### config.mk
export PLATFORM = asap7
export DESIGN_NAME = phase_wrap_gen_flat
export DESIGN_NICKNAME = d
export VERILOG_FILES = /design/src/rtl/phase_wrap_gen_if.sv /design/src/rtl/phase_wrap_gen.sv /design/src/flat_wrapper.sv
export SDC_FILE = /design/constraint.sdc
export NUM_CORES = 1
export LEC_CHECK = 0
export BUFFER_PORTS_ARGS = -buffer_cell BUFx2_ASAP7_75t_R
export CORE_ASPECT_RATIO = 0.5
export CORE_MARGIN = 2.5
export CORE_UTILIZATION = 45
export CORNER = BC
export DETAILED_ROUTE_END_ITERATION = 16
export PLACE_DENSITY = 0.66
export SKIP_LAST_GASP = 1
export SLEW_MARGIN = 20
export SYNTH_ARGS = -nofsm -noshare
export SYNTH_HDL_FRONTEND = slang
export SYNTH_SLANG_ARGS = --single-unit
### constraint.sdc
# times in ps, capacitances in fF
create_clock -name clk -period 530 [get_ports clk]
set_clock_uncertainty 20 [all_clocks]
set_input_delay 26.5 -clock clk [delete_from_list [all_inputs] [get_ports clk]]
set_output_delay 26.5 -clock clk [all_outputs]
set_load 0.5 [all_outputs]
### src/rtl/phase_wrap_gen_if.sv
// Command/stream bundle for the phase wrap generator: sequence request in,
// wrapped angle stream out, plus status flags.
interface phase_wrap_gen_if #(
  parameter int TOTAL_WIDTH = 16
);
  logic                          start;
  logic signed [TOTAL_WIDTH-1:0] phase0;
  logic signed [TOTAL_WIDTH-1:0] step;
  logic [7:0]                    count;
  logic signed [TOTAL_WIDTH-1:0] x_out;
  logic [7:0]                    idx_out;
  logic                          out_valid;
  logic                          out_ready;
  logic                          busy;
  logic                          done;
  logic                          step_clip;

  modport master (
    output start, phase0, step, count, out_ready,
    input  x_out, idx_out, out_valid, busy, done, step_clip
  );

  modport slave (
    input  start, phase0, step, count, out_ready,
    output x_out, idx_out, out_valid, busy, done, step_clip
  );
endinterface

### src/rtl/phase_wrap_gen.sv
// Generates a sequence of angles phase0 + k*step wrapped into [-pi, pi),
// streamed one per handshake to a sine approximator.
module phase_wrap_gen #(
  parameter int TOTAL_WIDTH = 16,
  parameter int FRAC_WIDTH  = 5,
  parameter int PI_FX       = 101
) (
  input logic             clk,
  input logic             rst,
  phase_wrap_gen_if.slave bus
);

  localparam int W = TOTAL_WIDTH;
  localparam logic signed [W-1:0] PI_W     = W'(PI_FX);
  localparam logic signed [W:0]   PI_E     = (W+1)'(PI_FX);
  localparam logic signed [W:0]   TWO_PI_E = (W+1)'(2 * PI_FX);

  typedef enum logic [1:0] {
    IDLE = 2'd0,
    RUN  = 2'd1,
    DONE = 2'd2
  } state_t;

  if (FRAC_WIDTH >= TOTAL_WIDTH) begin : g_bad_frac
    $error("phase_wrap_gen: FRAC_WIDTH must be smaller than TOTAL_WIDTH");
  end

  // Single-correction wrap; valid because inputs lie in [-2*pi, 2*pi).
  function automatic logic signed [W-1:0] wrap_fx(input logic signed [W:0] v);
    logic signed [W:0] r;
    if (v >= PI_E) begin
      r = v - TWO_PI_E;
    end else if (v < -PI_E) begin
      r = v + TWO_PI_E;
    end else begin
      r = v;
    end
    return r[W-1:0];
  endfunction

  function automatic logic signed [W-1:0] sat_fx(input logic signed [W-1:0] v);
    logic signed [W-1:0] r;
    if (v > PI_W) begin
      r = PI_W;
    end else if (v < -PI_W) begin
      r = -PI_W;
    end else begin
      r = v;
    end
    return r;
  endfunction

  state_t              state_r;
  state_t              state_nx_s;
  logic signed [W-1:0] x_r;
  logic signed [W-1:0] step_r;
  logic [7:0]          idx_r;
  logic [7:0]          count_r;
  logic                clip_r;
  logic                valid_s;
  logic                busy_s;
  logic                done_s;
  logic                accept_s;
  logic                hs_s;
  logic                last_s;
  logic                clip_s;
  logic signed [W:0]   sum_s;
  logic signed [W:0]   phase_ext_s;

  assign accept_s    = (state_r == IDLE) && bus.start;
  assign hs_s        = (state_r == RUN) && bus.out_ready;
  assign last_s      = (idx_r == (count_r - 8'd1));
  assign clip_s      = (bus.step > PI_W) || (bus.step < -PI_W);
  assign sum_s       = $signed({x_r[W-1], x_r}) + $signed({step_r[W-1], step_r});
  assign phase_ext_s = $signed({bus.phase0[W-1], bus.phase0});

  // State register
  always_ff @(posedge clk) begin
    if (rst) begin
      state_r <= IDLE;
    end else begin
      state_r <= state_nx_s;
    end
  end

  // Next-state logic
  always_comb begin
    state_nx_s = state_r;
    case (state_r)
      IDLE: begin
        if (bus.start) begin
          state_nx_s = (bus.count == 8'd0) ? DONE : RUN;
        end else begin
          state_nx_s = IDLE;
        end
      end
      RUN: begin
        if (hs_s && last_s) begin
          state_nx_s = DONE;
        end else begin
          state_nx_s = RUN;
        end
      end
      DONE:    state_nx_s = IDLE;
      default: state_nx_s = IDLE;
    endcase
  end

  // Status decode straight from the state register, so no combinational input paths
  always_comb begin
    valid_s = 1'b0;
    busy_s  = 1'b0;
    done_s  = 1'b0;
    case (state_r)
      IDLE: begin
        valid_s = 1'b0;
        busy_s  = 1'b0;
        done_s  = 1'b0;
      end
      RUN: begin
        valid_s = 1'b1;
        busy_s  = 1'b1;
        done_s  = 1'b0;
      end
      DONE: begin
        valid_s = 1'b0;
        busy_s  = 1'b1;
        done_s  = 1'b1;
      end
      default: begin
        valid_s = 1'b0;
        busy_s  = 1'b0;
        done_s  = 1'b0;
      end
    endcase
  end

  // Angle datapath; holds everything while stalled
  always_ff @(posedge clk) begin
    if (rst) begin
      x_r     <= {W{1'b0}};
      step_r  <= {W{1'b0}};
      idx_r   <= 8'd0;
      count_r <= 8'd0;
    end else if (accept_s) begin
      x_r     <= wrap_fx(phase_ext_s);
      step_r  <= sat_fx(bus.step);
      idx_r   <= 8'd0;
      count_r <= bus.count;
    end else if (hs_s && !last_s) begin
      x_r     <= wrap_fx(sum_s);
      idx_r   <= idx_r + 8'd1;
    end
  end

  // Sticky saturation flag, cleared only by reset
  always_ff @(posedge clk) begin
    if (rst) begin
      clip_r <= 1'b0;
    end else if (accept_s && clip_s) begin
      clip_r <= 1'b1;
    end
  end

  assign bus.x_out     = x_r;
  assign bus.idx_out   = idx_r;
  assign bus.out_valid = valid_s;
  assign bus.busy      = busy_s;
  assign bus.done      = done_s;
  assign bus.step_clip = clip_r;

endmodule

### src/flat_wrapper.sv
// flat-port wrapper written by rule: the top's interface ports become plain ports
module phase_wrap_gen_flat 
#(
  parameter int TOTAL_WIDTH = 16,
  parameter int FRAC_WIDTH  = 5,
  parameter int PI_FX       = 101
)
  (clk, rst, bus_start, bus_phase0, bus_step, bus_count, bus_out_ready, bus_x_out, bus_idx_out, bus_out_valid, bus_busy, bus_done, bus_step_clip);
  phase_wrap_gen_if #(.TOTAL_WIDTH(TOTAL_WIDTH)) bus_i ();
  input logic clk;
  input logic rst;
  input wire logic [$bits(bus_i.start)-1:0] bus_start;
  input wire logic [$bits(bus_i.phase0)-1:0] bus_phase0;
  input wire logic [$bits(bus_i.step)-1:0] bus_step;
  input wire logic [$bits(bus_i.count)-1:0] bus_count;
  input wire logic [$bits(bus_i.out_ready)-1:0] bus_out_ready;
  output wire logic [$bits(bus_i.x_out)-1:0] bus_x_out;
  output wire logic [$bits(bus_i.idx_out)-1:0] bus_idx_out;
  output wire logic [$bits(bus_i.out_valid)-1:0] bus_out_valid;
  output wire logic [$bits(bus_i.busy)-1:0] bus_busy;
  output wire logic [$bits(bus_i.done)-1:0] bus_done;
  output wire logic [$bits(bus_i.step_clip)-1:0] bus_step_clip;
  assign bus_i.start = bus_start;
  assign bus_i.phase0 = bus_phase0;
  assign bus_i.step = bus_step;
  assign bus_i.count = bus_count;
  assign bus_i.out_ready = bus_out_ready;
  assign bus_x_out = bus_i.x_out;
  assign bus_idx_out = bus_i.idx_out;
  assign bus_out_valid = bus_i.out_valid;
  assign bus_busy = bus_i.busy;
  assign bus_done = bus_i.done;
  assign bus_step_clip = bus_i.step_clip;
  phase_wrap_gen #(.TOTAL_WIDTH(TOTAL_WIDTH), .FRAC_WIDTH(FRAC_WIDTH), .PI_FX(PI_FX)) u_core (.clk(clk), .rst(rst), .bus(bus_i));
endmodule
### asap7_excerpts/config.mk
# Some lines of asap7/config.mk
# A value set with ?= is a default, which the design's own settings replace.
export DONT_USE_CELLS          = *x1p*_ASAP7* *xp*_ASAP7*
export DONT_USE_CELLS          += SDF* ICG*
export MIN_ROUTING_LAYER       ?= M2
export MIN_CLK_ROUTING_LAYER   ?= M4
export MAX_ROUTING_LAYER       ?= M7
### asap7_excerpts/tech.lef
# Some lines of asap7/lef/asap7_tech_1x_201209.lef
LAYER M2
  TYPE ROUTING ;
  DIRECTION HORIZONTAL ;
  WIDTH 0.018 ;
  PITCH 0.045 0.036 ;
END M2
LAYER M3
  TYPE ROUTING ;
  DIRECTION VERTICAL ;
  PITCH 0.036 ;
  WIDTH 0.018 ;
END M3
LAYER M4
  TYPE ROUTING ;
  DIRECTION HORIZONTAL ;
  PITCH 0.048 ;
  WIDTH 0.024 ;
END M4
LAYER M5
  TYPE ROUTING ;
  DIRECTION VERTICAL ;
  PITCH 0.048 ;
  WIDTH 0.024 ;
END M5
LAYER M6
  TYPE ROUTING ;
  DIRECTION HORIZONTAL ;
  PITCH 0.064 ;
  WIDTH 0.032 ;
END M6
LAYER M7
  TYPE ROUTING ;
  DIRECTION VERTICAL ;
  PITCH 0.064 ;
  WIDTH 0.032 ;
  TYPE ROUTING ;
  DIRECTION VERTICAL ;
END M7
# Some lines of asap7/lef/asap7sc7p5t_28_R_1x_220121a.lef
SITE asap7sc7p5t
  CLASS CORE ;
  SIZE 0.054 BY 0.270 ;
END asap7sc7p5t
### asap7_excerpts/setRC.tcl
# Some lines of asap7/setRC.tcl
# kohm/um and fF/um, for estimates until the routed wires are extracted.
set_layer_rc -layer M2 -resistance 4.62311E-02 -capacitance 1.84542E-01
set_layer_rc -layer M3 -resistance 3.63251E-02 -capacitance 1.53955E-01
set_layer_rc -layer M4 -resistance 2.03083E-02 -capacitance 1.89434E-01
set_layer_rc -layer M5 -resistance 1.93005E-02 -capacitance 1.71593E-01
set_layer_rc -layer M6 -resistance 1.18619E-02 -capacitance 1.76146E-01
set_layer_rc -layer M7 -resistance 1.25311E-02 -capacitance 1.47030E-01
set_wire_rc -signal -resistance 3.23151E-02 -capacitance 1.73323E-01
set_wire_rc -clock -resistance 5.13971E-02 -capacitance 1.44549E-01
### asap7_excerpts/cells.lib
/* Parts of the Liberty data used for synthesis and timing (excerpt, values as in the source).
   Cells: for some kinds of gate, the type with the most total area after synthesis (run 1). Some
   cells of the worst setup path after synthesis (run 1) are included. Delay tables are given for
   some arcs of that path, cut to the rows and columns near its slews and loads. Of an arc's
   conditions, only those that set its delay on the path are kept. Further tables are examples, with
   their first few index points only. Units and nominal conditions, the same in each file, are given
   once. Everything else is left out. */
/* asap7/lib/NLDM/asap7sc7p5t_AO_RVT_FF_nldm_211120.lib.gz */
library (asap7sc7p5t_AO_RVT_FF_nldm_211120) {
  delay_model : table_lookup;
  capacitive_load_unit (1,ff);
  leakage_power_unit : "1pW";
  time_unit : "1ps";
  voltage_unit : "1V";
  input_threshold_pct_fall : 50;
  input_threshold_pct_rise : 50;
  nom_temperature : 0;
  nom_voltage : 0.77;
  output_threshold_pct_fall : 50;
  output_threshold_pct_rise : 50;
  slew_lower_threshold_pct_fall : 10;
  slew_lower_threshold_pct_rise : 10;
  slew_upper_threshold_pct_fall : 90;
  slew_upper_threshold_pct_rise : 90;
  operating_conditions (PVT_0P77V_0C) {
    process : 1;
    temperature : 0;
    voltage : 0.77;
  }
  lu_table_template (delay_template_7x7_x1) {
    variable_1 : input_net_transition;
    variable_2 : total_output_net_capacitance;
  }
  cell (AO21x1_ASAP7_75t_R) {
    area : 0.08748;
    pin (Y) {
      direction : output;
      function : "(A1 * A2) + (B)";
      max_capacitance : 46.08;
      timing () {
        related_pin : "A2";
        timing_sense : positive_unate;
        timing_type : combinational;
        cell_fall (delay_template_7x7_x1) {
          index_1 ("5, 10, 20");
          index_2 ("0.72, 1.44, 2.88, 5.76");
          values ( \
            "13.5205, 15.6911, 19.4653, 26.3651", \
            "14.8948, 17.0571, 20.8193, 27.7271", \
            "17.4909, 19.6835, 23.4778, 30.3877" \
          );
        }
      }
    }
    pin (A1) {
      direction : input;
      capacitance : 0.620008;
      rise_capacitance : 0.620008;
      fall_capacitance : 0.611597;
    }
    pin (A2) {
      direction : input;
      capacitance : 0.634173;
      rise_capacitance : 0.634173;
      fall_capacitance : 0.634001;
    }
    pin (B) {
      direction : input;
      capacitance : 0.634463;
      rise_capacitance : 0.626818;
      fall_capacitance : 0.634463;
    }
  }
}
/* asap7/lib/NLDM/asap7sc7p5t_INVBUF_RVT_FF_nldm_220122.lib.gz */
library (asap7sc7p5t_INVBUF_RVT_FF_nldm_211120) {
  lu_table_template (delay_template_7x7_x1) {
    variable_1 : input_net_transition;
    variable_2 : total_output_net_capacitance;
  }
  cell (BUFx4f_ASAP7_75t_R) {
    area : 0.11664;
    pin (Y) {
      direction : output;
      function : "A";
      max_capacitance : 184.32;
      timing () {
        related_pin : "A";
        timing_sense : positive_unate;
        timing_type : combinational;
        cell_fall (delay_template_7x7_x1) {
          index_1 ("5, 10");
          index_2 ("5.76, 11.52");
          values ( \
            "15.0062, 18.7808", \
            "16.6978, 20.4654" \
          );
        }
      }
    }
    pin (A) {
      direction : input;
      capacitance : 1.08995;
      rise_capacitance : 1.08995;
      fall_capacitance : 1.08939;
    }
  }
  cell (INVx1_ASAP7_75t_R) {
    area : 0.04374;
    pin (Y) {
      direction : output;
      function : "!A";
      max_capacitance : 46.08;
      timing () {
        related_pin : "A";
        timing_sense : negative_unate;
        timing_type : combinational;
        cell_fall (delay_template_7x7_x1) {
          index_1 ("40, 80, 160");
          index_2 ("0.72, 1.44");
          values ( \
            "9.35102, 13.0167", \
            "11.6061, 16.525", \
            "14.0438, 20.6049" \
          );
        }
      }
    }
    pin (A) {
      direction : input;
      capacitance : 0.683716;
      rise_capacitance : 0.683678;
      fall_capacitance : 0.683716;
    }
  }
}
/* asap7/lib/NLDM/asap7sc7p5t_OA_RVT_FF_nldm_211120.lib.gz */
library (asap7sc7p5t_OA_RVT_FF_nldm_211120) {
  lu_table_template (delay_template_7x7_x1) {
    variable_1 : input_net_transition;
    variable_2 : total_output_net_capacitance;
  }
  cell (OA211x2_ASAP7_75t_R) {
    area : 0.11664;
    leakage_power () {
      value : 109.87;
    }
    pin (Y) {
      direction : output;
      function : "(A1 * B * C) + (A2 * B * C)";
      max_capacitance : 92.16;
    }
    pin (A1) {
      direction : input;
      capacitance : 0.541166;
      rise_capacitance : 0.536639;
      fall_capacitance : 0.541166;
    }
    pin (A2) {
      direction : input;
      capacitance : 0.570419;
      rise_capacitance : 0.570067;
      fall_capacitance : 0.570419;
    }
    pin (B) {
      direction : input;
      capacitance : 0.437017;
      rise_capacitance : 0.437017;
      fall_capacitance : 0.430291;
    }
    pin (C) {
      direction : input;
      capacitance : 0.447261;
      rise_capacitance : 0.447261;
      fall_capacitance : 0.439142;
    }
  }
  cell (OA21x2_ASAP7_75t_R) {
    area : 0.10206;
    pin (Y) {
      direction : output;
      function : "(A1 * B) + (A2 * B)";
      max_capacitance : 92.16;
      timing () {
        related_pin : "A2";
        timing_sense : positive_unate;
        timing_type : combinational;
        cell_fall (delay_template_7x7_x1) {
          index_1 ("5, 10, 20");
          index_2 ("1.44, 2.88");
          values ( \
            "16.8908, 19.3758", \
            "18.2879, 20.7219", \
            "21.2878, 23.7336" \
          );
        }
      }
    }
    pin (A1) {
      direction : input;
      capacitance : 0.618357;
      rise_capacitance : 0.61012;
      fall_capacitance : 0.618357;
    }
    pin (A2) {
      direction : input;
      capacitance : 0.64849;
      rise_capacitance : 0.64849;
      fall_capacitance : 0.648421;
    }
    pin (B) {
      direction : input;
      capacitance : 0.636321;
      rise_capacitance : 0.636321;
      fall_capacitance : 0.629252;
    }
  }
}
/* asap7/lib/NLDM/asap7sc7p5t_SIMPLE_RVT_FF_nldm_211120.lib.gz */
library (asap7sc7p5t_SIMPLE_RVT_FF_nldm_250407) {
  lu_table_template (delay_template_7x7) {
    variable_1 : input_net_transition;
    variable_2 : total_output_net_capacitance;
  }
  power_lut_template (power_template_7x7) {
    variable_1 : input_transition_time;
    variable_2 : total_output_net_capacitance;
  }
  cell (OR3x1_ASAP7_75t_R) {
    area : 0.08748;
    pin (Y) {
      direction : output;
      function : "(A) + (B) + (C)";
      max_capacitance : 46.08;
      timing () {
        related_pin : "C";
        timing_sense : positive_unate;
        timing_type : combinational;
        cell_fall (delay_template_7x7) {
          index_1 ("5, 10");
          index_2 ("1.44, 2.88, 5.76");
          values ( \
            "22.3152, 26.5745, 33.9556", \
            "23.1986, 27.4568, 34.8433" \
          );
        }
      }
    }
    pin (A) {
      direction : input;
      capacitance : 0.653695;
      rise_capacitance : 0.653695;
      fall_capacitance : 0.652467;
    }
    pin (B) {
      direction : input;
      capacitance : 0.613187;
      rise_capacitance : 0.60146;
      fall_capacitance : 0.613187;
    }
    pin (C) {
      direction : input;
      capacitance : 0.646268;
      rise_capacitance : 0.633163;
      fall_capacitance : 0.646268;
    }
  }
  cell (XNOR2x2_ASAP7_75t_R) {
    area : 0.16038;
    cell_leakage_power : 154.365;
    leakage_power () {
      value : 154.365;
    }
    pin (Y) {
      direction : output;
      function : "(A * B) + (!A * !B)";
      max_capacitance : 92.16;
      timing () {
        related_pin : "A";
        timing_sense : negative_unate;
        timing_type : combinational;
        when : "!B";
        cell_fall (delay_template_7x7) {
          index_1 ("20, 40");
          index_2 ("1.44, 2.88");
          values ( \
            "28.2334, 30.7988", \
            "31.4746, 34.0404" \
          );
        }
      }
      internal_power () {
        related_pin : "B";
        rise_power (power_template_7x7) {
          index_1 ("5, 10, 20");
          index_2 ("1.44, 2.88, 5.76");
          values ( \
            "1.28126, 1.30148, 1.31864", \
            "1.26902, 1.28803, 1.30624", \
            "1.2616, 1.28099, 1.29937" \
          );
        }
      }
    }
    pin (A) {
      direction : input;
      capacitance : 1.08224;
      rise_capacitance : 1.07583;
      fall_capacitance : 1.08224;
    }
    pin (B) {
      direction : input;
      capacitance : 1.01434;
      rise_capacitance : 1.01434;
      fall_capacitance : 0.918217;
    }
  }
}
/* asap7/lib/NLDM/asap7sc7p5t_SEQ_RVT_FF_nldm_220123.lib */
library (asap7sc7p5t_SEQ_RVT_FF_nldm_220123) {
  lu_table_template (delay_template_7x7) {
    variable_1 : input_net_transition;
    variable_2 : total_output_net_capacitance;
  }
  power_lut_template (passive_power_template_7x1) {
    variable_1 : input_transition_time;
  }
  cell (DFFHQNx1_ASAP7_75t_R) {
    area : 0.2916;
    leakage_power () {
      value : 150.698;
    }
    pin (QN) {
      direction : output;
      function : "IQN";
      max_capacitance : 46.08;
      timing () {
        related_pin : "CLK";
        timing_sense : non_unate;
        timing_type : rising_edge;
        cell_rise (delay_template_7x7) {
          index_1 ("5, 10, 20");
          index_2 ("1.44, 2.88, 5.76");
          values ( \
            "37.0862, 42.5329, 51.6495", \
            "38.6193, 44.0722, 53.2093", \
            "41.225, 46.6707, 55.7888" \
          );
        }
      }
    }
    pin (CLK) {
      direction : input;
      capacitance : 0.52201;
      rise_capacitance : 0.517449;
      fall_capacitance : 0.52201;
      internal_power () {
        when : "(!D * !QN)";
        fall_power (passive_power_template_7x1) {
          index_1 ("5, 10, 20");
          values ( \
            "0.729938, 0.724046, 0.718802" \
          );
        }
      }
    }
    pin (D) {
      direction : input;
      capacitance : 0.62135;
      rise_capacitance : 0.62135;
      fall_capacitance : 0.619256;
    }
    ff (IQN,IQNN) {
      clocked_on : "CLK";
      next_state : "!D";
    }
  }
}
=== After elaboration in Yosys (flattened, before gate mapping) ===
Index checks and enable logic that the tools add are counted.

* Add/subtract/negate cells: 7
* $mul: 0
* Div/mod/pow operators: 0
* $lt $le $gt $ge: 6
* Equal/unequal tests: 3
* Shifts and indexed selects: 0
* Mux-type cells: 15
* Bitwise operators: 0
* Reductions and logical operators: 12

{| class="wikitable"
|+ Operators by type and width
! operator !! number
|-
| 16-bit 2-to-1 mux || 8
|-
| 16-bit by 9-bit adder with 16-bit output, second input constant || 2
|-
| 16-bit by 8-bit less-than comparator with 1-bit output, second input constant || 2
|-
| 16-bit by 9-bit subtractor with 16-bit output, second input constant || 2
|-
| 16-bit by 16-bit adder with 17-bit output || 1
|-
| 17-bit by 8-bit >= comparator with 1-bit output, second input constant || 1
|-
| 17-bit by 8-bit less-than comparator with 1-bit output, second input constant || 1
|-
| 16-bit by 8-bit >= comparator with 1-bit output, second input constant || 1
|-
| 16-bit by 8-bit > comparator with 1-bit output, second input constant || 1
|-
| 8-bit by 1-bit adder with 8-bit output, second input constant || 1
|-
| 8-bit equality test || 1
|-
| 8-bit logical NOT || 1
|-
| 8-bit by 1-bit subtractor with 8-bit output, second input constant || 1
|-
| 2-bit 2-to-1 mux || 3
|-
| 1-bit logical AND || 5
|-
| 2-bit case mux with 2 select lines || 1
|-
| 2-bit OR reduction || 2
|-
| 1-bit 2-to-1 mux || 3
|-
| 2-bit by 1-bit equality test with 1-bit output, second input constant || 1
|-
| 2-bit equality test, second input constant || 1
|-
| 2-bit logical NOT || 1
|-
| 2-bit nonzero test || 1
|-
| 1-bit logical NOT || 1
|-
| 1-bit logical OR || 1
|}

* Flip-flop bits (word level): 51
* Latch bits: 0
* RAM bits: 0
* ROM bits: 0
* Input bits: 44
* Output and inout port bits: 28
* Word-level logic and storage cells: 49
* Memories: 0

=== Longest topological paths before layout ===
Gate-level depths: netlist (run 1).

* Depth in word-level cells: 6
* Depth in mapped cells: 17
* Gate-level depth less buffers: 15

=== Least setup slack after synthesis (run 1) ===
OpenSTA, ideal clock, no wires.

* Kind: reg2reg
* From: register u_core.x_r[4], in the netlist u_core.bus.x_out[4]
* To: register u_core.x_r[4], in the netlist u_core.bus.x_out[4]
* Setup time: 15.2 ps
* Arrival time: 420.5 ps
* Data required time: 494.8 ps
* Path slack: 74.3 ps
* Cell stages (with the launch flop): 17
* Buffers on the path: 1
* Period minus slack after synthesis: 455.7 ps
* Cells stage by stage: DFFHQNx1 -> XNOR2x2 -> OR5x1 -> AO21x2 -> AO21x1 -> OR4x1 -> AO21x1 -> OA21x2 -> FAx1 -> INVx1 -> OR4x1 -> OR3x1 -> OA21x2 -> BUFx4f -> AO32x1 -> XOR2x2 -> OA211x2

* Word-level cells in the longest chain between the ends: 6
* Elaborated cells between the ends (all ways): 9
* Those cells by class: add/sub: 3; order compare: 2; mux: 4

{| class="wikitable"
|+ Ends and longest elaborated chain
! element !! RTL line !! source
|-
| from (decl) || phase_wrap_gen.sv:55 || <nowiki>logic signed [W-1:0] x_r;</nowiki>
|-
| from (signal assigned) || phase_wrap_gen.sv:141 || <nowiki>x_r <= {W{1'b0}};</nowiki>
|-
| from (signal assigned) || phase_wrap_gen.sv:146 || <nowiki>x_r <= wrap_fx(phase_ext_s);</nowiki>
|-
| from (signal assigned) || phase_wrap_gen.sv:151 || <nowiki>x_r <= wrap_fx(sum_s);</nowiki>
|-
| 16-bit by 16-bit adder with 17-bit output * || phase_wrap_gen.sv:74 || <nowiki>assign sum_s = $signed({x_r[W-1], x_r}) + $signed({step_r[W-1], step_r});</nowiki>
|-
| 16-bit by 9-bit adder with 16-bit output / 17-bit by 8-bit less-than comparator with 1-bit output (equally long branches) || phase_wrap_gen.sv:34, phase_wrap_gen.sv:33 ||
|-
| 16-bit 2-to-1 mux || phase_wrap_gen.sv:33 || <nowiki>end else if (v < -PI_E) begin</nowiki>
|-
| 16-bit 2-to-1 mux * || phase_wrap_gen.sv:31 || <nowiki>if (v >= PI_E) begin</nowiki>
|-
| 16-bit 2-to-1 mux * || phase_wrap_gen.sv:150 || <nowiki>end else if (hs_s && !last_s) begin</nowiki>
|-
| 16-bit 2-to-1 mux * || phase_wrap_gen.sv:145 || <nowiki>end else if (accept_s) begin</nowiki>
|}

Every way passes the cells marked *; elsewhere a longest branch is shown, timed or not. The select of a mux whose other input is x is not followed.
A chain may end at the register's enable or synchronous reset.

=== Worst setup path in the final report (run 1) ===
* From: register u_core.step_r[2]
* To: register u_core.x_r[2], in the netlist u_core.bus.x_out[2]

* Word-level cells in the longest chain between the ends: 6
* Elaborated cells between the ends (all ways): 9
* Those cells by class: add/sub: 3; order compare: 2; mux: 4

{| class="wikitable"
|+ Ends and longest elaborated chain
! element !! RTL line !! source
|-
| from (decl) || phase_wrap_gen.sv:56 || <nowiki>logic signed [W-1:0] step_r;</nowiki>
|-
| from (signal assigned) || phase_wrap_gen.sv:142 || <nowiki>step_r <= {W{1'b0}};</nowiki>
|-
| from (signal assigned) || phase_wrap_gen.sv:147 || <nowiki>step_r <= sat_fx(bus.step);</nowiki>
|-
| 16-bit by 16-bit adder with 17-bit output * || phase_wrap_gen.sv:74 ||
|-
| 16-bit by 9-bit adder with 16-bit output / 17-bit by 8-bit less-than comparator with 1-bit output (equally long branches) || phase_wrap_gen.sv:34, phase_wrap_gen.sv:33 ||
|-
| 16-bit 2-to-1 mux || phase_wrap_gen.sv:33 ||
|-
| 16-bit 2-to-1 mux * || phase_wrap_gen.sv:31 ||
|-
| 16-bit 2-to-1 mux * || phase_wrap_gen.sv:150 ||
|-
| 16-bit 2-to-1 mux * || phase_wrap_gen.sv:145 ||
|}

Marked as above.

=== Cells and area after synthesis (run 1), for the excerpt's cell types ===
{| class="wikitable"
|+ Cells by type
! cell !! number !! area (um^2)
|-
| DFFHQNx1 || 43 || 12.539
|-
| XNOR2x2 || 42 || 6.736
|-
| OA211x2 || 28 || 3.266
|-
| AO21x1 || 32 || 2.799
|-
| OR3x1 || 30 || 2.624
|-
| INVx1 || 52 || 2.274
|-
| OA21x2 || 20 || 2.041
|-
| BUFx4f || 2 || 0.233
|-
| types not in the excerpt (35) || 319 || 35.298
|-
| total || 568 || 67.812
|}

=== Cell delays on the worst setup path before layout (run 1) ===
OpenSTA, ideal clock, no wires.

* Kind: reg2reg
* Launch clock arrival: 0.0 ps

{| class="wikitable"
|+ Arcs
! cell !! pins !! edges !! slew at the input (ps) !! load capacitance (fF) !! arc delay (ps) !! arrival at the output (ps)
|-
| DFFHQNx1 || CLK->QN || rise->rise || 0.0 || 4.02 || 44.6 || 44.6
|-
| XNOR2x2 || A->Y || rise->fall || 32.2 || 2.70 || 32.5 || 77.0
|-
| OR5x1 || B->Y || fall->fall || 12.1 || 2.30 || 35.3 || 112.3
|-
| AO21x2 || A2->Y || fall->fall || 19.7 || 5.50 || 27.2 || 139.5
|-
| AO21x1 || A2->Y || fall->fall || 17.8 || 3.56 || 24.5 || 164.0
|-
| OR4x1 || D->Y || fall->fall || 20.6 || 0.63 || 27.5 || 191.5
|-
| AO21x1 || A2->Y || fall->fall || 9.7 || 0.63 || 14.5 || 206.1
|-
| OA21x2 || B->Y || fall->fall || 7.1 || 1.65 || 13.5 || 219.5
|-
| FAx1 || CI->SN || fall->rise || 8.8 || 1.76 || 39.1 || 258.6
|-
| INVx1 || A->Y || rise->fall || 43.0 || 1.09 || 11.5 || 270.1
|-
| OR4x1 || A->Y || fall->fall || 14.5 || 0.65 || 23.7 || 293.8
|-
| OR3x1 || C->Y || fall->fall || 9.5 || 2.47 || 26.2 || 319.9
|-
| OA21x2 || A2->Y || fall->fall || 17.0 || 1.09 || 19.8 || 339.7
|-
| BUFx4f || A->Y || fall->fall || 7.3 || 5.92 || 15.9 || 355.7
|-
| AO32x1 || B1->Y || fall->fall || 10.7 || 1.08 || 23.2 || 378.8
|-
| XOR2x2 || B->Y || fall->rise || 10.8 || 0.57 || 24.0 || 402.9
|-
| OA211x2 || A2->Y || rise->rise || 6.6 || 0.62 || 17.6 || 420.5
|}

* Arrival time: 420.5 ps
* Data required time: 494.8 ps
* Path slack: 74.3 ps

==> impl_metrics.tcl, run 1 <==
set metrics [dict create \
    rr_startpoint "u_core.step_r[2]$_SDFFE_PP0P_" \
    grt-ovfl-total 0 \
    dp.cells 676 \
    route.detailed.drc 0 \
    final_cells 715 \
    finalSetupTns_ps 0 \
    h-tree-depth 2 \
    dp_hpwl_mm 1.26 \
    core-area_um2 145 \
    fp-row-count 31 \
    synth_seq_area_share_pct 18.5 \
    routabilityCongestion 0.556 \
    area_growth_pct 12.3 \
    peakVddDrop_mv 2.18 \
    worst_slew_pin_slew_ps 179 \
    leakage_nw 49.5 \
    path_cells "OA222x2 -> OR5x1 -> AO21x2 -> AO21x1 -> OR4x1 -> AO21x1 -> OA21x2 -> FAx1 -> INVx1 -> OR4x1 -> OR3x1 -> OA21x2 -> OR2x2 -> AND5x1 -> OA31x2" \
    finalCriticalPeriod_ps 479 \
    arrival_ps 496 \
    min-delay-start "rst" \
    ff2ff_path_depth 15 \
    cp.required_ps 547 \
    worstSetupPathType "reg -> reg" \
    cts_resized 0 \
    hold_violations 0 \
    post-cts-setup-buffers 0 \
    die_y_um 13.7 \
    utilization_pct 52.7 \
    drt-total-wl_mm 1.60 \
    clock_latency_ps 44 \
    synth_ff_type "DFFHQNx1" \
    hold_ws_ps 0.545 \
    power.density_nw_per_um2 7470 \
    grt_pass1_wl_mm 2.49 \
    holdPathStages 3 \
    ant_nets 0 \
    vias 5577 \
    finalInstanceArea_um2 76.2 \
    cts_root_buf "BUFx4" \
    syn_inst 568 \
    final.period_utilization_pct 90.3 \
    startpoint_type "register" \
    rrSetupSlack_ps 51 \
    diodes 0 \
    max-cap-violations 0 \
    syn_area_per_cell_um2 0.119 \
    syn-cell-area_um2 67.8 \
    setup_slack_ps 51.4 \
    hold_end "u_core.bus.step_clip$_SDFFE_PP0P_" \
    cts_tree "done" \
    fin_nets 699 \
    cpMaxStageDelayCell "FAx1" \
    dp_worst_setup_slack_ps 52.8 \
    setup_viol 0 \
    drt-initial-drc-count 117 \
    cts.clk_slew.worst_paths_ps 20 \
    end_kind "register" \
    ys_warn_count 1 \
    cts.sinks 43 \
    async_flop_share_pct 0 \
    grt_pass1_vias 4924 \
    grt_setup_unrepaired "no" \
    p_total_mw 0.569 \
    max-slew-margin-rel_pct 44.1 \
    slew_viol_final 0 \
    io_buffers 71 \
    worst-path-max-fanout 9 \
    cp.buffers_inverters 1 \
    max_stage_delay_ps 63 \
    via_per_inst 7.80 \
    start_util_pct 46.9 \
    fmax_mhz 2090 \
    critPathTopFamily "compound AO/OA/AOI/OAI gates" \
    placed_area_um2 72.8 \
    num_io_pins 72 \
    ys_types 43 \
    cts_buffers 5 \
    die_w_um 22.4 \
    synth_nets 614 \
    grt_max_degree 30 \
    status "completed" \
    hold_path_class "in -> reg" \
    dieArea_um2 306 \
    synth-seq-cells 43 \
    worstReg2RegEnd "u_core.bus.x_out[2]$_SDFFE_PP0P_" \
    clk_path_buf_depth 2 \
    drive_gt1_share_pct 44.1 \
    wire_per_inst_um 2.23 \
    grtUsageTotal_pct 6.04 \
    firstDrtPassIters 4 \
]
worst register-to-register path: stages (launching register included):
cell,delay (ps)
DFFHQNx1,54
OA222x2,33
OR5x1,40
AO21x2,29
AO21x1,27
OR4x1,28
AO21x1,15
OA21x2,14
FAx1,63
INVx1,15
OR4x1,13
OR3x1,18
OA21x2,28
OR2x2,21
AND5x1,32
OA31x2,23
Yosys cell counts, types with 3 or more instances:
library cell	instances	area, um^2
OA21x2	20	2.04
AOI211x1	4	0.700
AO22x1	7	0.919
AND5x1	7	0.816
DFFHQNx1	43	12.5
OR4x1	10	1.02
BUFx2	27	1.97
OAI22x1	3	0.437
AO21x1	32	2.80
XOR2x2	16	2.57
XNOR2x2	42	6.74
AND2x2	24	2.10
OA211x2	28	3.27
AO221x1	13	1.90
OR2x2	22	1.92
OA22x2	4	0.583
AND3x1	27	2.36
INVx1	52	2.27
NOR2x1	29	2.54
AOI21x1	19	2.22
OR3x1	30	2.62
AOI22x1	3	0.437
AO32x1	8	0.933
NAND3x1	6	0.962
NAND2x1	30	2.62
XNOR2x1	5	0.875
MAJx2	4	0.525
AO211x2	3	0.700
OAI21x1	11	1.28
OR5x1	7	0.816
AND4x1	14	1.43
layout by cell type (no fill, tap or decap), types with 20 or more instances in the layout:
cell / count
OA21x2: 20
OR2x2: 22
AND3x1: 27
BUFx2: 103
OA211x2: 28
INVx1: 52
OR3x1: 30
DFFHQNx1: 43
XNOR2x2: 42
NAND2x1: 30
NOR2x1: 29
AND2x2: 24
AO21x1: 32
cells by family (layout without fill, tap and decap cells):
kind of cell / count (synthesis) / count (layout) / synth area share, %
xor+xnor: 63 / 63 / 15.0
simple gates: 210 / 210 / 29.1
flops: 43 / 43 / 18.5
fa+ha+maj: 6 / 6 / 1.38
compound gates: 162 / 162 / 28.8
buf+inv: 84 / 169 / 7.16
sequential cells by signal, summed over array words and instances, names as in the netlist:
register              flops
u_core.bus.x_out         16
u_core.bus.idx_out        8
u_core.count_r            8
u_core.step_r             8
u_core.state_r            2
u_core.bus.step_clip      1
how the worst max path moves through the flow:
| stage | start | endpoint | slack [ps] | cells after the start |
|---|---|---|---|---|
| global route | u_core.step_r[2]$_SDFFE_PP0P_ | u_core.bus.x_out[2]$_SDFFE_PP0P_ | 40 | 15 |
| global placement | u_core.step_r[2]$_SDFFE_PP0P_ | u_core.bus.x_out[2]$_SDFFE_PP0P_ | 56 | 15 |
| CTS | u_core.step_r[2]$_SDFFE_PP0P_ | u_core.bus.x_out[2]$_SDFFE_PP0P_ | 54 | 15 |
| finish | u_core.step_r[2]$_SDFFE_PP0P_ | u_core.bus.x_out[2]$_SDFFE_PP0P_ | 51 | 15 |
| detailed placement | u_core.step_r[2]$_SDFFE_PP0P_ | u_core.bus.x_out[2]$_SDFFE_PP0P_ | 53 | 15 |
| floorplan | u_core.bus.x_out[4]$_SDFFE_PP0P_ | u_core.bus.x_out[4]$_SDFFE_PP0P_ | 74 | 16 |
where the power goes:
part,total [mW],leakage [nW],internal (mW),switching (mW)
sequential,0.156,6.95,0.138,0.0183
combinational,0.321,41.7,0.167,0.154
clock,0.0924,0.886,0.0488,0.0437
total,0.569,49.5,0.353,0.216
routing by layer:
layer	GRT usage [%]	wire length, um	vias up
M7	0	0	-
M6	0	0	0
M5	1.43	62	0
M4	2.43	161	58
M3	11.4	726	309
M2	14.0	646	3005
M1	-	-	2205
area by class of cell:
class                      count  area, um^2
tap                           62        1.81
timing repair buffer         110        8.12
clock buffer                   6       0.948
inverter                      52        2.27
clock inverter                 1      0.0729
fill                         775        68.5
sequential                    43        12.5
multi-input combinational    441        50.4
timing repair:
item,CTS,global route
endpoints found under the hold margin,17,1
endpoints found under the setup margin,0,0
hold buffers,31,1
Power figures use the tool's default switching activity.
==> run 2: changes to the inputs <==
--- a/config.mk
+++ b/config.mk
@@ -6,12 +6,15 @@
 export NUM_CORES = 1
 export LEC_CHECK = 0
 export BUFFER_PORTS_ARGS = -buffer_cell BUFx2_ASAP7_75t_R
+export CELL_PAD_IN_SITES_DETAIL_PLACEMENT = 1
+export CELL_PAD_IN_SITES_GLOBAL_PLACEMENT = 2
 export CORE_ASPECT_RATIO = 0.5
 export CORE_MARGIN = 2.5
-export CORE_UTILIZATION = 45
+export CORE_UTILIZATION = 38
 export CORNER = BC
+export CTS_BUF_LIST = BUFx8_ASAP7_75t_R
 export DETAILED_ROUTE_END_ITERATION = 16
-export PLACE_DENSITY = 0.66
+export PLACE_DENSITY_LB_ADDON = 0.1
 export SKIP_LAST_GASP = 1
 export SLEW_MARGIN = 20
 export SYNTH_ARGS = -nofsm -noshare
==> run 2 against run 1 <==
Against the previous run: clock power grew 13%; count of clock-buffer cells in the layout unchanged; sequential power increased by 3%; final cell count decreased by 0.28%; utilization fell by 8.8 points; register-to-register slack worse by 5 ps; die area rose by 13%; sequential cell count unchanged; combinational power about the same; critical path depth is the same; fmax down 0.97%; wire length increased by 12%; critical path type unchanged; largest cell class unchanged; highest routed layer unchanged.
==> impl_metrics.tcl, run 2 (synthesized netlist as in run 1, its figures left out) <==
set metrics [dict create \
    status "completed" \
    route.detailed.drc 0 \
    grt_setup_unrepaired "no" \
    drt-total-wl_mm 1.79 \
    grt_max_degree 30 \
    seq_power_share_pct 27.5 \
    cts_tree "done" \
    num_io_pins 72 \
    power.density_nw_per_um2 7660 \
    cts.sinks 43 \
    cts_resized 0 \
    clock_latency_ps 39 \
    setup_viol 0 \
    finalCriticalPeriod_ps 483 \
    core-area_um2 173 \
    grtUsageTotal_pct 6.06 \
    hold_violations 0 \
    h-tree-depth 2 \
    sw_frac_of_total_pct 38.5 \
    drive_gt1_share_pct 43.4 \
    fp-row-count 34 \
    cts_buffers 5 \
    clk_path_buf_depth 2 \
    firstDrtPassIters 4 \
    vias 5507 \
    die_y_um 14.4 \
    largest_reg_flops 16 \
    slew_viol_final 0 \
    dp_worst_setup_slack_ps 46.1 \
    end_kind "register" \
    cts_root_buf "BUFx8" \
    startpoint_type "register" \
    ant_nets 0 \
    holdPathStages 4 \
    leakage_nw 49.3 \
    final.period_utilization_pct 91.2 \
    worst_slew_pin_slew_ps 185 \
    peakVddDrop_mv 1.92 \
    worstSetupPathType "reg -> reg" \
    grt_pass1_wl_mm 2.72 \
    worst-path-max-fanout 9 \
    area_growth_pct 11.9 \
    io_buffers 71 \
    p_int_mw 0.358 \
    cp.required_ps 542 \
    hold_end "u_core.step_r[6]$_SDFFE_PP0P_" \
    start_util_pct 39.2 \
    mostFrequentLayoutCell "BUFx2" \
    dieArea_um2 345 \
    grt-ovfl-total 0 \
    utilization_pct 43.9 \
    max-cap-violations 0 \
    power_frac_clock_pct 17.9 \
    hold_path_class "in -> reg" \
    ff2ff_path_depth 15 \
    cts.clk_slew.worst_paths_ps 16 \
    diodes 0 \
    wire_per_inst_um 2.50 \
    rr_startpoint "u_core.step_r[2]$_SDFFE_PP0P_" \
    setup_slack_ps 46.8 \
    fmax_mhz 2070 \
    fin_nets 690 \
    max-slew-margin-rel_pct 42.2 \
    drt-initial-drc-count 123 \
    combPwrFrac_pct 54.7 \
    dp_hpwl_mm 1.42 \
    die_w_um 23.9 \
    power_switching_mw 0.224 \
    final_cell_mix "BUFx2, INVx1, DFFHQNx1, XNOR2x2, AO21x1" \
    via_per_inst 7.72 \
    arrival_ps 496 \
    rrSetupSlack_ps 47 \
    worstReg2RegEnd "u_core.bus.x_out[2]$_SDFFE_PP0P_" \
    grt_pass1_vias 5179 \
    routabilityCongestion 0.537 \
    min-delay-start "bus_step[15]" \
    finalSetupTns_ps 0 \
]
## run 2: cell types whose count changed in the layout (fill, tap and decap cells not counted), sizes merged
| cell | before | now |
|---|---|---|
| INV | 53 | 54 |
| BUF | 116 | 107 |
## run 2: layout make-up
cell class                 count  area [um^2]
fill                        1157         97.1
multi-input combinational    441         50.4
sequential                    43         12.5
timing repair buffer         101         7.45
inverter                      52         2.27
tap                           68         1.98
clock buffer                   6         1.05
clock inverter                 2        0.190
## run 2: how the worst max path moves through the flow
| stage | start | to | slack [ps] | cells past startpoint |
|---|---|---|---|---|
| after floorplan | u_core.bus.x_out[4]$_SDFFE_PP0P_ | u_core.bus.x_out[4]$_SDFFE_PP0P_ | 74 | 16 |
| after global placement | u_core.step_r[2]$_SDFFE_PP0P_ | u_core.bus.x_out[2]$_SDFFE_PP0P_ | 50 | 15 |
| after detailed placement | u_core.step_r[2]$_SDFFE_PP0P_ | u_core.bus.x_out[2]$_SDFFE_PP0P_ | 46 | 15 |
| after CTS | u_core.step_r[2]$_SDFFE_PP0P_ | u_core.bus.x_out[2]$_SDFFE_PP0P_ | 50 | 15 |
| after global routing | u_core.step_r[2]$_SDFFE_PP0P_ | u_core.bus.x_out[2]$_SDFFE_PP0P_ | 33 | 15 |
| final | u_core.step_r[2]$_SDFFE_PP0P_ | u_core.bus.x_out[2]$_SDFFE_PP0P_ | 47 | 15 |
## run 2: metrics by stage
stage | hold slack (ps) | cell area (um^2) | power (mW) | std cells
after global placement | 16.5 | 72.9 | 0.478 | 681
after CTS | 1.33 | 75.9 | 0.584 | 713
after floorplan | 9.84 | 67.8 | 0.436 | 568
after global routing | 1.53 | 75.9 | 0.603 | 713
after detailed placement | 16.7 | 72.9 | 0.478 | 681
final | 2.26 | 75.9 | 0.582 | 713
## run 2: worst max-delay path: stages (launching register included)
cell and delay, ps:
DFFHQNx1 54, OA222x2 33, OR5x1 39, AO21x2 28, AO21x1 27, OR4x1 28, AO21x1 15, OA21x2 14
FAx1 65, INVx1 16, OR4x1 13, OR3x1 17, OA21x2 28, OR2x2 20, AND5x1 31, OA31x2 22
## run 2: timing repair
item / CTS / global route
setup buffers: 0 / 0
hold buffers: 24 / 0
endpoints found under the hold margin: 14 / 0
## run 2: per-layer routing
metal | wire length, um | global-route usage, % | vias up
M7 | 0 | 0 | -
M6 | 0 | 0 | 0
M5 | 57 | 1.28 | 0
M1 | - | - | 2188
M4 | 182 | 3.18 | 51
M3 | 757 | 10.8 | 264
M2 | 788 | 14.3 | 3004
## run 2: power by group through the flow
| stage | registers (mW) | clock network (mW) | logic, mW |
|---|---|---|---|
| 4_1_cts | 0.160 | 0.106 | 0.319 |
| 6_report | 0.160 | 0.104 | 0.318 |
| 5_1_grt | 0.161 | 0.109 | 0.332 |
| 3_3_place_gp | 0.164 | 0 | 0.314 |
| 2_1_floorplan | 0.154 | 0 | 0.281 |
| 3_5_place_dp | 0.164 | 0 | 0.314 |
==> run 3: changes to the inputs <==
--- a/config.mk
+++ b/config.mk
@@ -5,16 +5,15 @@
 export SDC_FILE = /design/constraint.sdc
 export NUM_CORES = 1
 export LEC_CHECK = 0
+export ABC_AREA = 1
 export BUFFER_PORTS_ARGS = -buffer_cell BUFx2_ASAP7_75t_R
-export CELL_PAD_IN_SITES_DETAIL_PLACEMENT = 1
-export CELL_PAD_IN_SITES_GLOBAL_PLACEMENT = 2
 export CORE_ASPECT_RATIO = 0.5
 export CORE_MARGIN = 2.5
-export CORE_UTILIZATION = 38
+export CORE_UTILIZATION = 45
 export CORNER = BC
 export CTS_BUF_LIST = BUFx8_ASAP7_75t_R
 export DETAILED_ROUTE_END_ITERATION = 16
-export PLACE_DENSITY_LB_ADDON = 0.1
+export PLACE_DENSITY = 0.66
 export SKIP_LAST_GASP = 1
 export SLEW_MARGIN = 20
 export SYNTH_ARGS = -nofsm -noshare
==> run 3 against run 2 <==
Against the previous run: combinational power up 19%; critical endpoint is now u_core.bus.x_out[1]$_SDFFE_PP0P_; worst setup slack worse by 4.7 ps; critical path depth is 4 higher; sequential power shrank 4%; largest power group unchanged; global-route usage increased by 0.33 points; sequential share of layout area decreased by 2.4 points; register-to-register slack got worse by 5 ps; clock power fell by 9.7%; area after synthesis grew 19%; wire length is 3.6% higher; hold slack worse by 1.9 ps.
==> impl_metrics.tcl, run 3 <==
set metrics [dict create \
    grt_max_degree 27 \
    num_io_pins 72 \
    final_cells 891 \
    synth_nets 785 \
    synth-seq-cells 43 \
    grt_use_m2_pct 14.6 \
    drt-total-wl_mm 1.85 \
    grt_pass1_wl_mm 2.96 \
    via_per_inst 7.06 \
    fp-row-count 34 \
    use_m3_pct 12.4 \
    crit_start "u_core.step_r[11]$_SDFFE_PP0P_" \
    finalCriticalPeriod_ps 488 \
    synth.most_common_cell "INVx1" \
    startpoint_type "register" \
    critPathTopFamily "simple AND/OR/NAND/NOR gates" \
    hold_path_class "in -> reg" \
    seq_power_share_pct 24.6 \
    utilization_pct 51.3 \
    die_w_um 23.9 \
    routabilityCongestion 0.586 \
    power_frac_clock_pct 15.0 \
    sw_frac_of_total_pct 44.8 \
    grt_pass1_vias 5939 \
    synth_seq_area_share_pct 15.5 \
    clk_path_buf_depth 2 \
    ant_nets 0 \
    start_util_pct 46.5 \
    combPwrFrac_pct 60.4 \
    power.density_nw_per_um2 7020 \
    cpMaxStageDelayCell "DFFHQNx1" \
    end_kind "register" \
    status "completed" \
    max_stage_delay_ps 74 \
    slew_viol_final 0 \
    dp_hpwl_mm 1.57 \
    grt-ovfl-total 0 \
    max-cap-violations 0 \
    leakage_nw 57.2 \
    holdPathStages 4 \
    yosys.area.top_type "DFFHQNx1" \
    drive_gt1_share_pct 30.9 \
    final_cell_mix "INVx1, NAND2x1, BUFx2, NOR2x1, AOI21x1" \
    area_growth_pct 10.3 \
    worst_slew_pin_slew_ps 131 \
    cts_tree "done" \
    final.period_utilization_pct 92.1 \
    dieArea_um2 347 \
    setup_viol 0 \
    fin_nets 868 \
    max-slew-margin-rel_pct 59.0 \
    syn_area_per_cell_um2 0.109 \
    setup_slack_ps 42.1 \
    firstDrtPassIters 4 \
    power_switching_mw 0.280 \
    hold_violations 0 \
    hold_ws_ps 0.342 \
    syn-cell-area_um2 80.8 \
    cts.sinks 43 \
    yosys-top-cells-area "DFFHQNx1, XOR2x2, NAND2x1, NOR2x1, AOI21x1" \
    grt_setup_unrepaired "no" \
    dp_worst_setup_slack_ps 40.6 \
    path_cells "XOR2x2 -> NAND2x1 -> INVx1 -> AND2x2 -> NAND2x1 -> OAI21x1 -> AND3x1 -> NOR2x1 -> FAx1 -> INVx1 -> NOR3x1 -> NAND2x1 -> NOR2x1 -> AOI21x1 -> BUFx3 -> NOR2x1 -> XOR2x2 -> OAI21x1 -> AOI21x1" \
    cts_buffers 5 \
    mostFrequentLayoutCell "INVx1" \
    crit_cells 19 \
    arrival_ps 494 \
    ys_types 37 \
    fmax_mhz 2050 \
    clock_latency_ps 38 \
    ys_warn_count 1 \
    core-area_um2 174 \
    drt-initial-drc-count 78 \
    vias 6294 \
    min-delay-start "bus_phase0[2]" \
    wire_per_inst_um 2.08 \
    cp.required_ps 536 \
    cts.clk_slew.worst_paths_ps 14 \
    syn_inst 739 \
    peakVddDrop_mv 2.18 \
    diodes 0 \
    m4_usage_pct 2.19 \
    async_flop_share_pct 0 \
    dp.cells 861 \
    cts_root_buf "BUFx8" \
    finalSetupTns_ps 0 \
    worst-path-max-fanout 17 \
    synth_ff_type "DFFHQNx1" \
    p_int_mw 0.345 \
    route.detailed.drc 0 \
    ff2ff_path_depth 19 \
    synth_commonest_cells "INVx1, NAND2x1, NOR2x1, AOI21x1, XOR2x2" \
    grt-busiest-layer "M2" \
    rr_startpoint "u_core.step_r[11]$_SDFFE_PP0P_" \
    worstSetupPathType "reg -> reg" \
    io_buffers 71 \
    cp.buffers_inverters 3 \
    post-cts-setup-buffers 0 \
    h-tree-depth 2 \
    synthDominantCellAreaShare_pct 15.5 \
    largest_reg_flops 16 \
    grtUsageTotal_pct 6.39 \
    die_y_um 14.5 \
]
-- run 3: cell families after synthesis --
family,Yosys count,synth area share [%]
adder cells (fa/ha/maj),2,0.506
XOR/XNOR,69,13.8
buffers and inverters,134,8.70
AND/OR/NAND/NOR,278,32.7
AO/OA/AOI/OAI,213,28.8
flip-flops,43,15.5
-- run 3: tightest hold or removal path, delay by kind of cell --
family | cells | cell delay (ps)
buffers and inverters | 1 | 14
AO/OA/AOI/OAI | 3 | 29
-- run 3: power by group through the flow --
| stage | logic (mW) | clock network (mW) | registers [mW] |
|---|---|---|---|
| finish | 0.378 | 0.0939 | 0.154 |
| global route | 0.396 | 0.0991 | 0.154 |
| CTS | 0.378 | 0.0944 | 0.154 |
| detailed placement | 0.374 | 0 | 0.158 |
| global placement | 0.372 | 0 | 0.157 |
| floorplan | 0.334 | 0 | 0.153 |
-- run 3: worst paths after layout --
kind                                       endpoint  slack, ps
hold reg to reg   u_core.bus.step_clip$_SDFFE_PP0P_         17
setup / recovery   u_core.bus.x_out[1]$_SDFFE_PP0P_         42
hold / removal     u_core.bus.x_out[2]$_SDFFE_PP0P_        0.3
setup reg to reg   u_core.bus.x_out[1]$_SDFFE_PP0P_         42
-- run 3: area by class of cell --
type	count	area, um^2
clock inverters	3	0.233
clock buffers	5	0.875
multi-input cells	562	61.2
fillers	943	84.4
flip-flops and latches	43	12.5
inverters	113	5.04
repair buffers	97	7.19
well taps	68	1.98
-- run 3: metrics by stage --
stage               cell area [um^2]  total power, mW
finish                          89.1            0.625
global route                    89.1            0.649
CTS                             89.1            0.626
detailed placement              86.3            0.531
global placement                86.3            0.530
floorplan                       80.8            0.486
-- run 3: layer usage --
| layer | wire, um | up-vias |
|---|---|---|
| M7 | 0 | - |
| M6 | 0 | 0 |
| M2 | 765 | 3383 |
| M5 | 79 | 0 |
| M1 | - | 2559 |
| M4 | 159 | 68 |
| M3 | 846 | 284 |
-- run 3: repair_timing --
action	in CTS	in global routing
gates resized for setup	0	0
hold buffers	22	0
hold endpoints to repair	14	0
